--- src/rtl/shift_pkg.sv ---
// Shared encodings for the shift execute unit: op codes, FSM states and constants.
package shift_pkg;

  localparam logic [31:0] ALL_ONES = 32'hFFFF_FFFF;

  typedef enum logic [1:0] {
    SHOP_SLL = 2'b00,
    SHOP_SRL = 2'b01,
    SHOP_SRA = 2'b10,
    SHOP_ROL = 2'b11
  } shop_e;

  typedef enum logic [1:0] {
    IDLE  = 2'b00,
    PASS1 = 2'b01,
    PASS2 = 2'b10,
    DONE  = 2'b11
  } state_e;

endpackage

--- src/rtl/shifter.sv ---
// 32-bit logical shifter: dir=1 shifts left, dir=0 shifts right, zero fill both ways.
module shifter (
  input  logic [31:0] data,
  input  logic        dir,
  input  logic [4:0]  shift,
  output logic [31:0] sh_out
);

  assign sh_out = dir ? (data << shift) : (data >> shift);

endmodule

--- src/rtl/shift_exec_unit.sv ---
// Execute-stage shift sequencer: builds SLL/SRL/SRA/ROL from one or two passes
// through a logical left/right shifter, with valid/ready on issue and writeback.
module shift_exec_unit
  import shift_pkg::*;
#(
  parameter int XLEN  = 32,
  parameter int TAG_W = 5
) (
  input  logic             clk,
  input  logic             rst,
  input  logic             in_valid,
  output logic             in_ready,
  input  logic [1:0]       in_op,
  input  logic [XLEN-1:0]  in_data,
  input  logic [4:0]       in_shamt,
  input  logic [TAG_W-1:0] in_rd,
  output logic             out_valid,
  input  logic             out_ready,
  output logic [XLEN-1:0]  out_result,
  output logic [TAG_W-1:0] out_rd
);

  state_e            state_q, state_d;
  shop_e             op_q;
  logic [XLEN-1:0]   data_q;
  logic [4:0]        shamt_q;
  logic [TAG_W-1:0]  rd_q;
  logic [XLEN-1:0]   acc;

  logic [31:0]       sh_data;
  logic              sh_dir;
  logic [4:0]        sh_amt;
  logic [31:0]       sh_out;
  logic              need_pass2;

  assign in_ready   = (state_q == IDLE) && !rst;
  assign out_valid  = (state_q == DONE);
  assign out_result = acc;
  assign out_rd     = rd_q;

  // Only arithmetic right shifts of negatives and non-trivial rotates need a fix-up pass.
  assign need_pass2 = (shamt_q != 5'd0) &&
                      (((op_q == SHOP_SRA) && data_q[31]) || (op_q == SHOP_ROL));

  always_ff @(posedge clk) begin
    if (rst) state_q <= IDLE;
    else     state_q <= state_d;
  end

  always_comb begin
    state_d = state_q;
    case (state_q)
      IDLE:    if (in_valid) state_d = PASS1;
      PASS1:   state_d = need_pass2 ? PASS2 : DONE;
      PASS2:   state_d = DONE;
      DONE:    if (out_ready) state_d = IDLE;
      default: state_d = IDLE;
    endcase
  end

  // Second pass: SRA shifts all-ones right to build the sign-fill mask,
  // ROL shifts the operand right by (32 - shamt) to recover the wrapped bits.
  always_comb begin
    sh_data = data_q;
    sh_dir  = (op_q == SHOP_SLL) || (op_q == SHOP_ROL);
    sh_amt  = shamt_q;
    if (state_q == PASS2) begin
      sh_dir = 1'b0;
      if (op_q == SHOP_SRA) sh_data = ALL_ONES;
      else                  sh_amt  = 5'(6'd32 - {1'b0, shamt_q});
    end
  end

  shifter u_shifter (
    .data   (sh_data),
    .dir    (sh_dir),
    .shift  (sh_amt),
    .sh_out (sh_out)
  );

  always_ff @(posedge clk) begin
    if ((state_q == IDLE) && in_valid && !rst) begin
      op_q    <= shop_e'(in_op);
      data_q  <= in_data;
      shamt_q <= in_shamt;
    end
  end

  always_ff @(posedge clk) begin
    if (rst) begin
      acc  <= '0;
      rd_q <= '0;
    end else begin
      case (state_q)
        IDLE:    if (in_valid) rd_q <= in_rd;
        PASS1:   acc <= sh_out;
        PASS2:   acc <= (op_q == SHOP_SRA) ? (acc | ~sh_out) : (acc | sh_out);
        default: ;
      endcase
    end
  end

endmodule

--- config.mk ---
export PLATFORM = asap7
export DESIGN_NAME = shift_exec_unit
export DESIGN_NICKNAME = d
export VERILOG_FILES = /design/src/rtl/shift_pkg.sv /design/src/rtl/shifter.sv /design/src/rtl/shift_exec_unit.sv
export SDC_FILE = /design/constraint.sdc
export NUM_CORES = 1
export LEC_CHECK = 0
export ABC_AREA = 1
export BUFFER_PORTS_ARGS = -buffer_cell BUFx2_ASAP7_75t_R
export CAP_MARGIN = 20
export CORE_MARGIN = 1
export CORE_UTILIZATION = 50
export CORNER = TC
export CTS_BUF_LIST = BUFx2_ASAP7_75t_R
export CTS_CLUSTER_DIAMETER = 30
export DETAILED_ROUTE_END_ITERATION = 10
export PLACE_DENSITY_LB_ADDON = 0.1
export REMOVE_ABC_BUFFERS = 1
export SKIP_LAST_GASP = 1
export SLEW_MARGIN = 10
export SYNTH_ARGS = -nofsm -noshare
export SYNTH_HDL_FRONTEND = slang
export SYNTH_SLANG_ARGS = --single-unit
--- constraint.sdc ---
# times in ps, capacitances in fF
create_clock -name clk -period 1020 [get_ports clk]
set_clock_uncertainty 20 [all_clocks]
set_input_delay 51 -clock clk [delete_from_list [all_inputs] [get_ports clk]]
set_output_delay 51 -clock clk [all_outputs]
set_load 2 [all_outputs]
==> flow_summary.json, run 1 <==
{
  "wl_mm": 3.18,
  "post-dp-hpwl_mm": 2.45,
  "syn_area_sq_um": 137,
  "synthTopCellsByArea": "DFFHQNx1, AOI21x1, NAND2x1, OAI21x1, NOR2x1",
  "synth_warnings": 1,
  "cp_slowest_cell": "XOR2x2",
  "cts_resized": 0,
  "tightestPinTransition_ps": 236,
  "grt_pass1_vias": 9665,
  "cts_setup_buffers": 0,
  "crit_chain": "INVx2 > NAND3x1 > XOR2x2 > BUFx3 > NAND2x1 > NAND3x1 > INVx1 > OAI21x1 > NAND2x1 > OAI21x1 > NAND2x1 > OR2x2 > AOI21x1",
  "critPathMaxStageDelay_ps": 103,
  "rows": 61,
  "io_buffers": 86,
  "min_to": "data_q[12]",
  "grt_max_degree": 56,
  "period_minus_slack_ps": 623,
  "syn-mean-instance-area_sq_um": 0.110,
  "synthFlopType": "DFFHQNx1",
  "grt_use_total": 0.114,
  "wl_per_cell_um": 2.13,
  "yosys.area.top_type": "DFFHQNx1",
  "place_congestion": 0.608,
  "crit_path_end_kind": "flop",
  "dieArea_sq_um": 345,
  "die_w_um": 18.6,
  "p_leak_uw": 0.111,
  "async_flop_share": 0,
  "fin_crit_sh": 0.610,
  "ir_drop_uv": 3390,
  "n_antenna_cell": 0,
  "final_hold_viol_count": 0,
  "pin_count": 87,
  "post-place-ws_ps": 421,
  "synthCells": 1253,
  "dr.pass1.iters": 4,
  "initial_core_util": 0.505,
  "synth_seq_area_share": 0.166,
  "ys_top_cells_by_count": "NAND2x1, AOI21x1, OAI21x1",
  "min_path_cells": 4,
  "clock_path_buffers": 2,
  "overflow": 0,
  "worst_slack_ps": 397,
  "cap_violations": 0,
  "layout-drive-gt1-share": 0.242,
  "hold_class": "in -> reg",
  "core_sq_um": 272,
  "dr.first_iter.drc_count": 161,
  "clk_latency_ps": 74,
  "critical_path_buf_inv_count": 3,
  "setup_violations": 0,
  "path_class": "reg -> reg",
  "netlist.area_leader.share": 0.166,
  "final_nets": 1411,
  "cts_num_sinks": 78,
  "finalSetupTns_ps": 0,
  "reg2reg_setup_slack_ps": 397,
  "rsz0062_at_grt": "false",
  "cts_hold_buffers": 85,
  "maxSlewHeadroom": 0.263,
  "path_max_fanout": 37,
  "synth_cell_types": 34,
  "clk_root_buffer_cell": "BUFx2",
  "tritoncts": "done",
  "num_vias": 10632,
  "ys_ff_latch": 78,
  "cp_common_cell": "NAND2x1",
  "status": "complete, no violations",
  "htreeDepth": 3,
  "grt_pass1_wl_mm": 5.01,
  "cts_buffers": 9,
  "drv_slew": 0,
  "cp_top_family": "simple AND/OR/NAND/NOR gates",
  "r2r-end": "out_result[21]",
  "p_per_area_nw_per_um2": 8270,
  "hold_path_startpoint": "in_data[12]",
  "viasPerCell": 7.14,
  "area_growth_syn_to_layout_pct": 7.62,
  "ant_nets": 0,
  "max_freq_ghz": 1.61,
  "path_clk_slew_ps": 46,
  "worst_setup_path_start_kind": "flop",
  "yosysMostFrequentCell": "NAND2x1",
  "route.detailed.drc": 0,
  "die_h_um": 18.6,
  "reg2reg_depth": 13,
  "reg2reg_from": "shamt_q[0]",
  "arrival_ps": 659,
  "crit_required_ps": 1057
}
## metrics by stage
stage	hold WS (ps)	area, sq um	instances	util	power (uW)
global placement	46.1	140	1389	0.514	1160
detailed placement	46.6	140	1389	0.514	1170
finish	7.23	148	1490	0.543	1220
global route	0.0931	148	1490	0.543	1280
CTS	3.41	148	1490	0.543	1220
floorplan	25.7	128	1164	-	1050
## registers in the layout (all words and copies together) (netlist names)
signal and cells:
data_q 32, state_q 2, op_q 2, out_rd 5, out_result 32, shamt_q 5
## power by group
part	switching, uW	internal (uW)
sequential	24.8	155
combinational	653	338
clock	39.0	13.3
## layout by cell type (no fill, tap or decap), types with 10 or more instances in the layout
cell type | synthesis | layout
INVx2 | 9 | 10
OAI21x1 | 132 | 132
AOI21x1 | 192 | 192
NOR3x1 | 13 | 13
NOR2x1 | 129 | 129
AND3x1 | 41 | 41
NOR2x2 | 10 | 10
AND2x2 | 19 | 19
DFFHQNx1 | 78 | 77
AO21x1 | 79 | 79
NAND2x1 | 210 | 210
OA21x2 | 24 | 24
INVx1 | 116 | 115
BUFx3 | 25 | 14
BUFx2 | 37 | 180
NAND2x2 | 18 | 18
OR2x2 | 26 | 26
NAND3x1 | 32 | 32
## logic make-up after synthesis
group | after synthesis | synth area share
buffers and inverters | 217 | 0.107
XOR/XNOR | 4 | 0.00467
flip-flops | 78 | 0.166
AO/OA/AOI/OAI | 442 | 0.358
AND/OR/NAND/NOR | 512 | 0.365
## layer usage
metal	track usage	part of all wire	up-vias	wire, um
M7	0	0	-	0
M6	0	0	0	0
M5	0.0163	0.014	0	46
M4	0.0255	0.077	54	244
M3	0.222	0.48	443	1510
M2	0.287	0.43	5813	1370
M1	-	-	4322	-
## tightest hold or removal path: cells and delay by family
family	cells	cell delay, ps
buffers and inverters	3	48
AOI/OAI and AO/OA	1	22
## cell type report
cell class	instances	area (sq um)
Clock inverter	7	0.919
Inverter	128	5.85
Tap cell	122	3.56
Sequential cell	78	22.8
Clock buffer	9	0.656
Timing Repair Buffer	188	14.1
Multi-Input combinational cell	958	99.9
Fill cell	1688	124
## worst max-delay path by stage
stage,startpoint,end,slack [ps],cells after the start
finish,shamt_q[0],out_result[21],397,13
global route,shamt_q[0],out_result[21],381,13
CTS,shamt_q[0],out_result[21],408,13
detailed placement,shamt_q[0],out_result[21],421,13
global placement,shamt_q[0],out_result[21],429,13
floorplan,shamt_q[0],out_result[13],-17,12
Power figures use the tool's default switching activity.
==> inputs of run 2 (changes only) <==
ABC_AREA = 0   (was 1)
clock period = 610 ps   (was 1020 ps; I/O delays follow)
==> run 2 against run 1 <==
Design area shrank 1.3%. Critical path type unchanged. Die area is 5.2% lower. Combinational power rose by 22%. Clock power increased by 57%. Sequential share of layout area grew 0.20 points. Setup slack worse by 360 ps. Wire length grew 27%. Area after synthesis decreased by 5.8%. Register-to-register slack worse by 360 ps.
==> flow_summary.json, run 2 <==
{
  "layout_commonest_cell": "BUFx2",
  "finalNonFillerCells": 1454,
  "crit_chain": "INVx2 > OA211x2 > NAND2x1 > BUFx3 > OA211x2 > AO221x1 > AND2x2 > AO32x1 > OR3x1 > OA211x2 > AOI211x1",
  "yosysMostFrequentCell": "AO21x1",
  "cts_buffers": 9,
  "fin_area_sq_um": 146,
  "grt_max_degree": 79,
  "ir_drop_uv": 3570,
  "post-dp-hpwl_mm": 2.89,
  "synth_warnings": 1,
  "final_nets": 1379,
  "path_clk_slew_ps": 46,
  "power_frac_comb": 0.760,
  "rows": 59,
  "clk_latency_ps": 74,
  "hold_class": "in -> reg",
  "path_max_fanout": 22,
  "clk_root_buffer_cell": "BUFx2",
  "pin_count": 87,
  "cts_num_sinks": 78,
  "syn-mean-instance-area_sq_um": 0.112,
  "overflow": 0,
  "worst_setup_path_start_kind": "flop",
  "critical_path_buf_inv_count": 2,
  "die_h_um": 18.1,
  "ys_top_cells_by_count": "AO21x1, BUFx2, AND2x2",
  "yosys.area.top_type": "DFFHQNx1",
  "area_growth_syn_to_layout_pct": 12.8,
  "n_antenna_cell": 0,
  "drv_slew": 0,
  "tritoncts": "done",
  "p_per_area_nw_per_um2": 10900,
  "wl_mm": 4.02,
  "place_congestion": 0.689,
  "final_hold_viol_count": 0,
  "mostFrequentLayoutCells": "BUFx2, AO21x1, AND2x2",
  "cp_slowest_cell": "DFFHQNx1",
  "fin_crit_sh": 0.946,
  "p_int_uw": 830,
  "netlist.area_leader.share": 0.176,
  "ys_ff_latch": 78,
  "worst_slack_ps": 32.8,
  "wl_per_cell_um": 2.76,
  "num_vias": 12641,
  "period_minus_slack_ps": 577,
  "synth_cell_types": 45,
  "tightestPinTransition_ps": 209,
  "clkPwrFrac": 0.051,
  "clock_path_buffers": 2,
  "arrival_ps": 616,
  "crit_required_ps": 649,
  "core_sq_um": 255,
  "synthCells": 1158,
  "power_uw": 1590,
  "status": "complete, no violations",
  "initial_core_util": 0.506,
  "power_switching_uw": 764,
  "cts_setup_buffers": 0,
  "grt_use_total": 0.144,
  "dr.first_iter.drc_count": 484,
  "dpl_cell_area_sq_um": 132,
  "place_inst": 1265,
  "maxSlewHeadroom": 0.348,
  "cp_common_cell": "OA211x2",
  "p_leak_uw": 0.116,
  "viasPerCell": 8.69,
  "htreeDepth": 3,
  "path_class": "reg -> reg",
  "grt_pass1_vias": 10799,
  "syn_area_sq_um": 129,
  "dieArea_sq_um": 327,
  "critPathMaxStageDelay_ps": 82,
  "die_w_um": 18.1,
  "layout-drive-gt1-share": 0.433,
  "ant_nets": 0,
  "crit_path_end_kind": "flop",
  "cap_violations": 0,
  "setup_violations": 0,
  "io_buffers": 86,
  "sw_frac_of_total": 0.479,
  "synthTopCellsByArea": "DFFHQNx1, AO21x1, AND2x2, BUFx2, OA211x2",
  "async_flop_share": 0,
  "rsz0062_at_grt": "false",
  "post-place-ws_ps": 52.7,
  "cp_top_family": "compound AO/OA/AOI/OAI gates",
  "reg2reg_setup_slack_ps": 33,
  "synth_seq_area_share": 0.176,
  "pwr-share-seq": 0.189,
  "grt_pass1_wl_mm": 5.98,
  "dr.pass1.iters": 8,
  "synthFlopType": "DFFHQNx1",
  "max_freq_ghz": 1.73,
  "route.detailed.drc": 0
}
[run 2: layout make-up]
type	count	area, sq um
Timing Repair Buffer	287	21.5
Clock buffer	11	0.802
Sequential cell	78	22.8
Tap cell	118	3.44
Clock inverter	5	0.612
Multi-Input combinational cell	892	93.9
Fill cell	1518	110
Inverter	63	2.86
[run 2: path summary, 6_finish.rpt]
check	startpoint	endpoint	cells past startpoint
setup / recovery	op_q[0]	out_result[16]	11
setup reg to reg	op_q[0]	out_result[16]	11
hold reg to reg	out_result[20]	out_result[20]	2
hold / removal	in_shamt[0]	shamt_q[0]	5
[run 2: through the flow]
step	util	setup TNS [ps]	hold slack, ps
final	0.571	0	2.06
after global routing	0.571	0	0.0251
after CTS	0.568	0	0.0305
after detailed placement	0.516	0	31.2
after global placement	0.516	0	31.2
after floorplan	-	-4403	5.21
[run 2: routing by layer]
metal,track usage,vias to the layer above,wire (um)
M1,-,4654,-
M2,0.344,6677,1430
M7,0,-,0
M3,0.288,1175,1920
M5,0.0361,2,139
M6,0,0,0
M4,0.0342,133,526
[run 2: what timing repair did]
action                    4_1_cts  5_1_grt
hold endpoints to repair       59        9
gates resized for setup         0        0
hold buffers                  164        9
[run 2: logic make-up (layout without fill, tap and decap cells)]
| family | after synthesis | in the layout | share of synthesized area |
|---|---|---|---|
| compound gates | 489 | 489 | 0.438 |
| xor+xnor | 2 | 2 | 0.00248 |
| buf+inv | 188 | 366 | 0.0981 |
| flops | 78 | 78 | 0.176 |
| simple gates | 401 | 401 | 0.285 |
[run 2: power by group through the flow]
| stage | combinational (uW) | sequential, uW | clock [uW] |
|---|---|---|---|
| finish | 1210 | 301 | 82.0 |
| floorplan | 953 | 302 | 0 |
| global placement | 1150 | 307 | 0 |
| CTS | 1190 | 300 | 82.8 |
| detailed placement | 1150 | 307 | 0 |
| global route | 1250 | 305 | 87.1 |
[run 2: worst register-to-register path, delay by kind of cell, from the launching register on]
family	cells	stage delay, ps
and+or+nand+nor	3	128
DFF	1	82
buffers and inverters	2	83
AOI/OAI and AO/OA	6	250
==> inputs of run 3 (changes only) <==
==> constraint.sdc (replaced) <==
# times in ps, capacitances in fF
create_clock -name clk -period 568 [get_ports clk]
set_clock_uncertainty 20 [all_clocks]
set_input_delay 28.4 -clock clk [delete_from_list [all_inputs] [get_ports clk]]
set_output_delay 28.4 -clock clk [all_outputs]
set_load 5 [all_outputs]
==> run 3 against run 2 <==
Maximum frequency increased by 7.6%. Cell count increased by 1.7%. Worst hold slack got worse by 2.0 ps. Design area increased by 1.5%. Sequential cell count unchanged. Clock power increased by 9.8%. Critical endpoint is now out_result[7]. Sequential share of layout area decreased by 0.23 points. Core utilization increased by 0.85 points.
==> flow_summary.json, run 3 (synthesis gave the netlist of run 2 again) <==
{
  "status": "complete, no violations",
  "dr.first_iter.drc_count": 454,
  "period_minus_slack_ps": 536,
  "htreeDepth": 3,
  "die_h_um": 18.1,
  "num_vias": 12751,
  "crit_required_ps": 624,
  "place_congestion": 0.714,
  "wl_mm": 4.13,
  "ir_drop_uv": 4040,
  "cap_violations": 0,
  "dieArea_sq_um": 327,
  "n_antenna_cell": 0,
  "layout_commonest_cell": "BUFx2",
  "path_max_fanout": 56,
  "wl_m2_mm": 1.47,
  "io_buffers": 86,
  "path_clk_slew_ps": 46,
  "fin_crit_sh": 0.944,
  "dpl_cell_area_sq_um": 134,
  "finalNonFillerCells": 1478,
  "area_growth_syn_to_layout_pct": 14.5,
  "rsz0062_at_grt": "false",
  "arrival_ps": 593,
  "grt_pass1_wl_mm": 6.16,
  "fin_area_sq_um": 148,
  "hold_slack_ps": 0.0618,
  "ant_nets": 0,
  "mostFrequentLayoutCells": "BUFx2, AO21x1, AND2x2",
  "viasPerCell": 8.63,
  "cts_num_sinks": 78,
  "grt_max_degree": 57,
  "p_per_area_nw_per_um2": 11900,
  "layout-drive-gt1-share": 0.443,
  "clock_path_buffers": 2,
  "crit_path_end_kind": "flop",
  "route.detailed.drc": 0,
  "setup_violations": 0,
  "post-place-ws_ps": 47.6,
  "post-dp-hpwl_mm": 2.99,
  "final_nets": 1403,
  "clk_root_buffer_cell": "BUFx2",
  "max_freq_ghz": 1.87,
  "clk_latency_ps": 76,
  "cts_resized": 0,
  "pin_count": 87,
  "ff_latch_area_sq_um": 22.8,
  "num-fill-cells": 1479,
  "tritoncts": "done",
  "drv_slew": 0,
  "rows": 59,
  "worst_slack_ps": 31.8,
  "core_sq_um": 255,
  "p_leak_uw": 0.120,
  "cts_buffers": 9,
  "place_inst": 1283,
  "tightestPinTransition_ps": 166,
  "hold_class": "in -> reg",
  "overflow": 0,
  "grt_pass1_vias": 11145,
  "wl_m3_mm": 1.99,
  "routed-wl-m4_um": 524,
  "dr.pass1.iters": 4,
  "multi_input_area_sq_um": 93.9,
  "die_w_um": 18.1,
  "maxSlewHeadroom": 0.481,
  "path_class": "reg -> reg",
  "final_hold_viol_count": 0,
  "wl_per_cell_um": 2.80,
  "worst_setup_path_start_kind": "flop",
  "initial_core_util": 0.506,
  "grt_use_total": 0.150
}
-- run 3: changes by cell type in the layout (fill, tap and decap cells not counted) --
cell | before | now
CKINVDCx5p33 | 1 | 0
BUFx10 | 0 | 1
BUFx3 | 25 | 38
INVx3 | 4 | 3
BUFx2 | 270 | 276
BUFx6f | 3 | 7
INVx6 | 0 | 1
INVx4 | 1 | 2
-- run 3: final timing paths --
check | from | to | slack [ps] | cells after the start
hold / removal | rst | out_result[28] | 0.06 | 4
hold reg to reg | out_result[12] | out_result[12] | 46 | 2
setup / recovery | shamt_q[0] | out_result[7] | 32 | 11
setup reg to reg | shamt_q[0] | out_result[7] | 32 | 11
-- run 3: layer usage --
layer	global-route usage	part of all wire	up-vias
M1	-	-	4702
M2	0.348	0.35	6809
M3	0.303	0.48	1105
M4	0.0355	0.13	129
M5	0.0403	0.037	4
M6	0	0.00048	2
M7	0	0	-
-- run 3: per-stage QoR --
stage	utilization	setup TNS [ps]	power, uW
CTS	0.579	0	1740
global placement	0.523	0	1610
global route	0.579	0	1810
floorplan	-	-5747	1380
detailed placement	0.523	0	1610
finish	0.579	0	1760
-- run 3: layout make-up --
class / count / share of cell area
Timing Repair Buffer: 311 / 0.161
Inverter: 63 / 0.0193
Tap cell: 118 / 0.0232
Multi-Input combinational cell: 892 / 0.634
Sequential cell: 78 / 0.154
Clock buffer: 11 / 0.00542
Clock inverter: 5 / 0.00286
-- run 3: report_power, final --
group,switching (uW),internal [uW]
registers,73.8,250
logic,720,629
clock network,66.4,23.6
-- run 3: worst max-delay path, stage by stage (launching register included) --
cell and delay [ps]:
DFFHQNx2 103, BUFx10 50, NAND2x1 23, AO21x1 50, NAND2x1 22, BUFx6f 37
AND2x2 41, OA33x2 39, OR2x2 25, OA211x2 37, OR4x1 38, OA211x2 36
-- run 3: repair_timing --
| action | CTS | global route |
|---|---|---|
| setup buffers | 0 | 0 |
| hold buffers | 179 | 0 |
| hold endpoints to repair | 59 | 0 |
